<file path="src/rtl/fb_access_arbiter.sv">
// Frame-buffer RAM port arbiter: display reads, host reads/writes and a hardware clear sequencer.
// Optional macro FB_ADDR_CHECK_EN: out-of-range addresses are granted but never reach the RAM.
module fb_access_arbiter #(
  parameter int DEPTH         = 4800,
  parameter int AW            = 13,
  parameter int DW            = 8,
  parameter int MEM_LAT       = 1,
  parameter int HOST_MAX_WAIT = 8
) (
  input  logic          clk,
  input  logic          rst,
  input  logic          disp_req,
  input  logic [AW-1:0] disp_addr,
  output logic          disp_gnt,
  output logic          disp_rvalid,
  output logic [DW-1:0] disp_rdata,
  input  logic          host_req,
  input  logic          host_we,
  input  logic [AW-1:0] host_addr,
  input  logic [DW-1:0] host_wdata,
  output logic          host_gnt,
  output logic          host_rvalid,
  output logic [DW-1:0] host_rdata,
  input  logic          clr_start,
  input  logic [DW-1:0] clr_value,
  output logic          clr_busy,
  output logic          clr_done,
  output logic          mem_en,
  output logic          mem_we,
  output logic [AW-1:0] mem_addr,
  output logic [DW-1:0] mem_wdata,
  input  logic [DW-1:0] mem_rdata
);

  localparam int WCW = $clog2(HOST_MAX_WAIT + 1);
  localparam logic [AW-1:0] LAST_ADDR = AW'(DEPTH - 1);

  typedef enum logic {IDLE, CLEAR} state_t;
  typedef enum logic [1:0] {TAG_NONE, TAG_DISP, TAG_HOST} tag_t;

  state_t          state, state_next;
  logic [WCW-1:0]  wait_cnt;
  logic [AW-1:0]   clr_ptr;
  logic [DW-1:0]   clr_val;
  logic            host_force, clr_win, disp_ok, host_ok;
  logic            issue_en, issue_we, issue_zero;
  logic [AW-1:0]   issue_addr;
  logic [DW-1:0]   issue_wdata;
  tag_t            issue_tag;
  tag_t            tag_pipe  [MEM_LAT+1];
  logic            zero_pipe [MEM_LAT+1];
  logic [DW-1:0]   ret_data, disp_hold, host_hold;

`ifdef FB_ADDR_CHECK_EN
  assign disp_ok = (disp_addr <= LAST_ADDR);
  assign host_ok = (host_addr <= LAST_ADDR);
`else
  assign disp_ok = 1'b1;
  assign host_ok = 1'b1;
`endif

  assign host_force = host_req && (wait_cnt == WCW'(HOST_MAX_WAIT));
  assign clr_busy   = (state == CLEAR);

  always_comb begin
    state_next  = state;
    disp_gnt    = 1'b0;
    host_gnt    = 1'b0;
    clr_win     = 1'b0;
    issue_en    = 1'b0;
    issue_we    = 1'b0;
    issue_addr  = '0;
    issue_wdata = '0;
    issue_tag   = TAG_NONE;
    issue_zero  = 1'b0;

    if (host_force)          host_gnt = 1'b1;
    else if (disp_req)       disp_gnt = 1'b1;
    else if (state == CLEAR) clr_win  = 1'b1;
    else if (host_req)       host_gnt = 1'b1;

    // Dropped (out-of-range) reads still travel the tag pipe so the requester sees rvalid with zero data
    if (host_gnt) begin
      issue_en    = host_ok;
      issue_we    = host_we;
      issue_addr  = host_addr;
      issue_wdata = host_wdata;
      issue_tag   = host_we ? TAG_NONE : TAG_HOST;
      issue_zero  = !host_ok;
    end else if (disp_gnt) begin
      issue_en   = disp_ok;
      issue_addr = disp_addr;
      issue_tag  = TAG_DISP;
      issue_zero = !disp_ok;
    end else if (clr_win) begin
      issue_en    = 1'b1;
      issue_we    = 1'b1;
      issue_addr  = clr_ptr;
      issue_wdata = clr_val;
    end

    case (state)
      IDLE:    if (clr_start) state_next = CLEAR;
      CLEAR:   if (clr_win && clr_ptr == LAST_ADDR) state_next = IDLE;
      default: state_next = IDLE;
    endcase
  end

  always_ff @(negedge clk or negedge rst) begin
    if (!rst) state <= IDLE;
    else      state <= state_next;
  end

  always_ff @(negedge clk or negedge rst) begin
    if (!rst) begin
      wait_cnt <= '0;
      clr_ptr  <= '0;
      clr_val  <= '0;
      clr_done <= 1'b0;
    end else begin
      if (host_req && !host_gnt) begin
        if (wait_cnt != WCW'(HOST_MAX_WAIT)) wait_cnt <= wait_cnt + WCW'(1);
      end else begin
        wait_cnt <= '0;
      end
      if (state == IDLE && clr_start) begin
        clr_ptr <= '0;
        clr_val <= clr_value;
      end else if (clr_win) begin
        clr_ptr <= (clr_ptr == LAST_ADDR) ? '0 : clr_ptr + AW'(1);
      end
      clr_done <= clr_win && (clr_ptr == LAST_ADDR);
    end
  end

  // Address and data hold on idle cycles; only the strobes drop
  always_ff @(negedge clk or negedge rst) begin
    if (!rst) begin
      mem_en    <= 1'b0;
      mem_we    <= 1'b0;
      mem_addr  <= '0;
      mem_wdata <= '0;
    end else begin
      mem_en <= issue_en;
      mem_we <= issue_en && issue_we;
      if (issue_en)             mem_addr  <= issue_addr;
      if (issue_en && issue_we) mem_wdata <= issue_wdata;
    end
  end

  always_ff @(negedge clk or negedge rst) begin
    if (!rst) begin
      for (int i = 0; i <= MEM_LAT; i++) begin
        tag_pipe[i]  <= TAG_NONE;
        zero_pipe[i] <= 1'b0;
      end
      disp_hold <= '0;
      host_hold <= '0;
    end else begin
      tag_pipe[0]  <= issue_tag;
      zero_pipe[0] <= issue_zero;
      for (int i = 1; i <= MEM_LAT; i++) begin
        tag_pipe[i]  <= tag_pipe[i-1];
        zero_pipe[i] <= zero_pipe[i-1];
      end
      if (disp_rvalid) disp_hold <= ret_data;
      if (host_rvalid) host_hold <= ret_data;
    end
  end

  assign disp_rvalid = (tag_pipe[MEM_LAT] == TAG_DISP);
  assign host_rvalid = (tag_pipe[MEM_LAT] == TAG_HOST);
  assign ret_data    = zero_pipe[MEM_LAT] ? '0 : mem_rdata;
  assign disp_rdata  = disp_rvalid ? ret_data : disp_hold;
  assign host_rdata  = host_rvalid ? ret_data : host_hold;

endmodule

</file>
<file path="config.mk">
export PLATFORM = asap7
export DESIGN_NAME = fb_access_arbiter
export DESIGN_NICKNAME = d
export VERILOG_FILES = /design/src/rtl/fb_access_arbiter.sv
export SDC_FILE = /design/constraint.sdc
export NUM_CORES = 1
export LEC_CHECK = 0
export BUFFER_PORTS_ARGS = -buffer_cell BUFx2_ASAP7_75t_R
export CORE_ASPECT_RATIO = 0.6
export CORE_MARGIN = 2
export CORE_UTILIZATION = 58
export CORNER = WC
export CTS_CLUSTER_SIZE = 8
export DETAILED_ROUTE_END_ITERATION = 8
export PLACE_DENSITY = 0.87
export SYNTH_ARGS = -nofsm -noshare
export SYNTH_HDL_FRONTEND = slang
export SYNTH_SLANG_ARGS = --single-unit
</file>
<file path="constraint.sdc">
# times in ps, capacitances in fF
create_clock -name clk -period 630 [get_ports clk]
set_clock_uncertainty 10 [all_clocks]
set_input_delay 94.5 -clock clk [delete_from_list [all_inputs] [get_ports clk]]
set_output_delay 94.5 -clock clk [all_outputs]
set_load 2 [all_outputs]
</file>
==> results of run 1 <==
cell type report:
cell class,instances,area (µm²)
clock buffer,14,2.406
clock inverter,72,3.178
fill,230,5.832
inverter,43,1.939
multi-input combinational,174,18.62
sequential,70,26.54
tap,50,1.458
tie,70,3.062
timing repair buffer,193,15.70
worst max path at each step:
stage | end | startpoint | slack [ps]
after floorplan | clr_ptr[7]$_DFFE_NN0P_ | host_req | -63
after global placement | mem_wdata[5]$_DFFE_NN0P_ | host_req | -102
final | disp_rdata[1] | tag_pipe[1]$_DFF_NN0_ | -200
after global routing | disp_rdata[1] | tag_pipe[1]$_DFF_NN0_ | -209
after CTS | host_rdata[4] | tag_pipe[1]$_DFF_NN0_ | -187
after detailed placement | clr_ptr[4]$_DFFE_NN0P_ | disp_req | -105
routing by layer:
metal	share of wire	track usage	wire length, µm	up-vias
M2	0.26	0.1936	455	2410
M4	0.18	0.04596	313	165
M7	0	0.001004	0	-
M6	0.00057	0.001423	1	0
M5	0.087	0.06308	153	3
M3	0.47	0.1935	828	716
M1	-	-	-	1611
critical path: stages (launching register included):
cell and delay (ps):
DFFASRHQNx1 97, INVx2 31, NOR2x2 27, BUFx6f 40
NOR2x1 18, AO21x1 32, BUFx3 33
cells in the final DEF (no fill, tap or decap), types with 8 or more instances in the layout:
master / synthesis / layout
BUFx2: 10 / 135
INVx1: 43 / 110
DFFASRHQNx1: 70 / 70
TIEHIx1: 1 / 70
BUFx3: 2 / 46
NOR2x1: 28 / 26
AO221x1: 21 / 21
OA21x2: 21 / 21
AO21x1: 19 / 19
OAI21x1: 15 / 15
NAND2x1: 15 / 15
AND3x1: 11 / 11
BUFx6f: 2 / 10
BUFx4: 0 / 9
OR3x1: 8 / 8
state kept, by name (all words and copies together) (netlist names):
register	flops
clr_busy	1
clr_done	1
clr_ptr	13
clr_val	8
disp_hold	8
host_hold	8
mem_addr	13
mem_en	1
mem_wdata	8
mem_we	1
tag_pipe	4
wait_cnt	4
stage by stage:
step           power (W)  hold slack (ps)
2_1_floorplan  0.0001858            57.23
3_3_place_gp   0.0002072            57.74
3_5_place_dp   0.0002090            57.97
4_1_cts        0.0003388            55.25
5_1_grt        0.0003685            65.62
6_report       0.0003585            62.01
power by group:
| part | switching, W | leakage (nW) | internal, W |
|---|---|---|---|
| combinational | 0.0000393 | 559 | 0.0000477 |
| clock | 0.0000740 | 73.5 | 0.0000769 |
| sequential | 0.0000168 | 165 | 0.000103 |
| total | 0.000130 | 797 | 0.000228 |
what timing repair did:
action,4_1_cts,5_1_grt
gates cloned,0,2
endpoints found under the setup margin,45,53
pin swaps,3,4
setup buffers,21,21
gates resized for setup,45,12
cell families after synthesis:
group / after synthesis
simple gates: 85
other cells: 1
xor+xnor: 5
compound gates: 83
flops: 70
buf+inv: 59
==> results.md, run 1 <==
* Run status: complete, but fails checks
* Failing checks: negative setup slack
* Startpoint Class: register
* Largest net degree at the start of global routing at 28
* Seq cells post-synth at 70
* CP arrival at 725 ps
* Die X at 15.75 µm
* Starting density of the core at 0.6100
* Util after Layout at 0.9259
* I/O pin count at between 100 and 150
* Worst EP required at 526 ps
* Max FO, Critical Path at 7
* # diodes at 0
* Port Buffer Count at 100
* Synth area leader: DFFASRHQNx1
* First-pass GRT wire length at 2188 µm
* Core area at 78.73 µm²
* Max VDD drop at 0.001788 V
* CTS Sinks at 70
* WL final at 1752 µm
* Dpl ws at -105.0 ps
* Die Footprint at 174.0 µm²
* Worst flop-to-flop path startpoint: clr_ptr[1]$_DFFE_NN0P_
* Post-route insts no fill at 686
* Routed Antenna Nets at 0
* H-tree depth at 3
* XOR/XNOR share of the synthesized area at 0.01700
* Synth top area cells: DFFASRHQNx1 (55%), AO221x1 (6.4%), NOR2x1 (5.1%)
* Overflow after GRT at 0
* Final GP Congestion at 0.5819
* Hold EP: tag_pipe[0]$_DFF_NN0_
* Yosys top cell area share at 0.5525
* DR iter-0 viols at 231
* Seq/Total Area, Yosys at 0.5525
* Total GRT Usage at 0.1007
* Share of post-route cells with drive strength above 1 at 0.4041
* Slew @ Worst Pin at 119.5 ps
* FF-to-FF setup slack at around 130 ps
* Netlist cell types at 36
* Number of core rows at 25
* Worst R2R Path Depth at 5
* Cells after synthesis at 303
* CP Capture Type: output pin
* Height of the die at 11.05 µm
* Compound-gate portion of the synthesized area at 0.1998
* CTS tree: done
* Root Driver: BUFx4
* Number of global-route vias before repair at between 4000 and 5000
* Skew-Pair Late Insertion Delay at 126 ps
* Main combinational cell family by area after synthesis: compound AO/OA/AOI/OAI gates
* Static leakage at about 800 nW
* Dominant cell by count in the synthesized netlist: DFFASRHQNx1
* R2R Path End: clr_ptr[11]$_DFFE_NN0P_
* Final setup fails at 56
* Sum of negative setup slack at -5282 ps
* Placed insts at 557
* Worst Hold Class: reg2reg
* Area Growth Syn to Fin at 51.79%
* Top cells by count, synth: DFFASRHQNx1 (70), INVx1 (43), NOR2x1 (28), AO221x1 (21), OA21x2 (21)
* Async SR Flop Fraction at 1.000
* Syn Area/Cell at approximately 0.16 µm²
* Num CTS Buffers at 9
* Simple logic cell fraction of the synthesized area at 0.1621
* Vias/cell at 7.150
* Adder-cell share of the synthesized area at 0
* First-pass DRT Iterations at 4
* Cell area power density at 4918 mW/mm²
* Final hold vios at 0
* Placed cell areas at 62.88 µm²
* Cts hold-fix bufs at 0
* Yosys warning count at 1
* Final worst slack at -199.9 ps
* Maximum clock insertion buffer count at 2
* RSZ-0062 raised after global routing: true
* DRC Markers at 0
* Max-cap violation count at 0
* DP HPWL at approximately 920 µm
* Fin nets at 687
* Main flop type after synthesis: DFFASRHQNx1
* Final instance area at 72.90 µm²
* Clk pin slew, worst setup/hold paths at approximately 23 ps
* Class of the most critical setup path: reg2out
* Hold Crit Start: tag_pipe[2]$_DFF_NN0_
* Total number of vias at ~4900
* Min-Delay Path Depth at 1
* Mapped Area at 48.03 µm²
* Max Slew Vio Count at 0
* Wire per inst at 2.554 µm
* Slew margin rel. at 0.6267
No activity file was read; power rests on OpenSTA's default activity.
==> run 2, diff against run 1 <==
--- a/config.mk
+++ b/config.mk
@@ -8,11 +8,11 @@
 export BUFFER_PORTS_ARGS = -buffer_cell BUFx2_ASAP7_75t_R
 export CORE_ASPECT_RATIO = 0.6
 export CORE_MARGIN = 2
-export CORE_UTILIZATION = 58
+export CORE_UTILIZATION = 54
 export CORNER = WC
 export CTS_CLUSTER_SIZE = 8
 export DETAILED_ROUTE_END_ITERATION = 8
-export PLACE_DENSITY = 0.87
+export PLACE_DENSITY = 0.82
 export SYNTH_ARGS = -nofsm -noshare
 export SYNTH_HDL_FRONTEND = slang
 export SYNTH_SLANG_ARGS = --single-unit
==> constraint.sdc (replaced) <==
# times in ps, capacitances in fF
create_clock -name clk -period 860 [get_ports clk]
set_clock_uncertainty 10 [all_clocks]
set_input_delay 129 -clock clk [delete_from_list [all_inputs] [get_ports clk]]
set_output_delay 129 -clock clk [all_outputs]
set_load 2 [all_outputs]
==> run 2 against run 1 <==
The run still ends with negative setup slack unresolved; sequential power is 28% lower; flip-flop and latch count stayed put; final cell count is 5.2% lower; die area is 5.1% higher; critical path depth is 1 lower; utilization is 12 points lower; global-route usage is 2.0 points lower; via count is 17% lower; largest cell class unchanged.
==> results.md, run 2 (same netlist as run 1, synthesis figures left out) <==
* DRC Markers at 0
* Die X at ~16 µm
* Final setup fails at 20
* Area Growth Syn to Fin at 42.47%
* Run status: complete, but fails checks
* Slew margin rel. at 0.6456
* # diodes at 0
* Min Hold Slack at 55.04 ps
* Fin nets at 649
* FF-to-FF setup slack at approximately 400 ps
* DP HPWL at 889 µm
* Clk pin slew, worst setup/hold paths at about 18 ps
* Number of global-route vias before repair at 3892
* Cell area power density at 3218 mW/mm²
* Final GP Congestion at 0.5655
* Sum of negative setup slack at -1823 ps
* Maximum clock insertion buffer count at 2
* Skew-Pair Late Insertion Delay at 120 ps
* Max VDD drop at 0.0009803 V
* WL final at 1218 µm
* Total GRT Usage at 0.08091
* Max Slew Vio Count at 0
* Height of the die at 11.30 µm
* I/O pin count at 101
* First-pass DRT Iterations at 4
* Max-cap violation count at 0
* H-tree depth at 3
* CTS tree: done
* Root Driver: BUFx4
* Failing checks: negative setup slack
* First-pass GRT wire length at 1870 µm
* Wire per inst at around 1.9 µm
* Port Buffer Count at 100
* Worst Hold Class: reg2reg
* Worst EP required at ~720 ps
* CTS Sinks at 70
* RSZ-0062 raised after global routing: true
* Largest net degree at the start of global routing at 27
* Max FO, Critical Path at 5
* Die Footprint at 182.8 µm²
* CP Capture Type: output pin
* Total number of vias at 4086
* Routed Antenna Nets at 0
* DR iter-0 viols at about 200
* Commonest non-fill, non-tap cell in the layout: BUFx2
* Core area at about 85 µm²
* Post-route insts no fill at 650
* Overflow after GRT at 0
* Placed insts at 538
* Slew @ Worst Pin at approximately 110 ps
* CP arrival at 822 ps
* Cts hold-fix bufs at 0
* Startpoint Class: register
* Final hold vios at 0
* Static leakage at 689.8 nW
* Final worst slack at -101.5 ps
* Num CTS Buffers at 9
* Number of core rows at 26
* Share of post-route cells with drive strength above 1 at 0.3645
* Biggest regs: clr_ptr x13, mem_addr x13
* Starting density of the core at 0.5656
* Class of the most critical setup path: reg2out
* Vias/cell at 6.286
* Most frequent cells in the layout: BUFx2 (129), INVx1 (112), DFFASRHQNx1 (70), TIEHIx1 (70), NOR2x1 (25)
==> run 2: changes by cell type in the layout (fill, tap and decap cells not counted), moves of 2 or more <==
cell,change
BUFx3,-29
BUFx2,-6
BUFx10,-2
BUFx24,-2
BUFx6f,-2
INVx1,+2
INVx3,+2
==> run 2: cell type report <==
type / instances / area (µm²)
inverters: 43 / 1.925
multi-input cells: 174 / 18.62
flip-flops and latches: 70 / 26.54
repair buffers: 155 / 12.17
clock inverters: 76 / 3.470
tie cells: 70 / 3.062
clock buffers: 10 / 1.123
fillers: 397 / 16.49
well taps: 52 / 1.516
==> run 2: timing repair <==
| action | in CTS | in global routing |
|---|---|---|
| setup buffers | 19 | 7 |
| endpoints found under the setup margin | 21 | 21 |
| gates cloned | 3 | 0 |
| endpoints found under the hold margin | 0 | 0 |
| pin swaps | 3 | 1 |
| gates resized for setup | 27 | 3 |
==> run 2: path summary, 6_finish.rpt <==
kind | start | end | cells after the start
setup / recovery | tag_pipe[0]$_DFF_NN0_ | disp_rdata[7] | 5
hold / removal | tag_pipe[3]$_DFF_NN0_ | tag_pipe[1]$_DFF_NN0_ | 1
setup reg to reg | clr_busy$_DFF_NN0_ | clr_ptr[2]$_DFFE_NN0P_ | 8
hold reg to reg | tag_pipe[3]$_DFF_NN0_ | tag_pipe[1]$_DFF_NN0_ | 1
max in group asynchronous | rst | mem_addr[4]$_DFFE_NN0P_ | 2
min in group asynchronous | rst | mem_wdata[1]$_DFFE_NN0P_ | 1
==> run 2: metrics by stage <==
stage / instance area [µm²] / setup WS, ps / util / total power [W]
5_1_grt: 68.42 / -118.7 / 0.8058 / 0.0002313
6_report: 68.42 / -101.5 / 0.8058 / 0.0002202
4_1_cts: 67.93 / -96.96 / 0.8000 / 0.0002191
3_3_place_gp: 61.18 / -23.84 / 0.7205 / 0.0001511
2_1_floorplan: 51.13 / -1.604 / - / 0.0001359
3_5_place_dp: 61.18 / -34.09 / 0.7205 / 0.0001523
==> run 2: report_power, final <==
| group | total, W | internal (W) | switching [W] |
|---|---|---|---|
| combinational | 0.0000537 | 0.0000292 | 0.0000241 |
| sequential | 0.0000868 | 0.0000756 | 0.0000111 |
| clock | 0.0000797 | 0.0000320 | 0.0000476 |
==> run 2: metal layers <==
metal	wire length, µm	part of all wire	track usage	vias up
M7	0	0	0	-
M6	0	0	0	0
M5	74	0.061	0.04046	0
M4	210	0.17	0.04900	60
M3	502	0.41	0.1306	414
M2	430	0.35	0.1834	2077
M1	-	-	-	1535
==> run 2: worst max-delay path: stages (launching register included) <==
cell and delay [ps]:
DFFASRHQNx1 113, NOR2x2 32, BUFx6f 37, NOR2x1 18, AO21x1 40, BUFx3 33
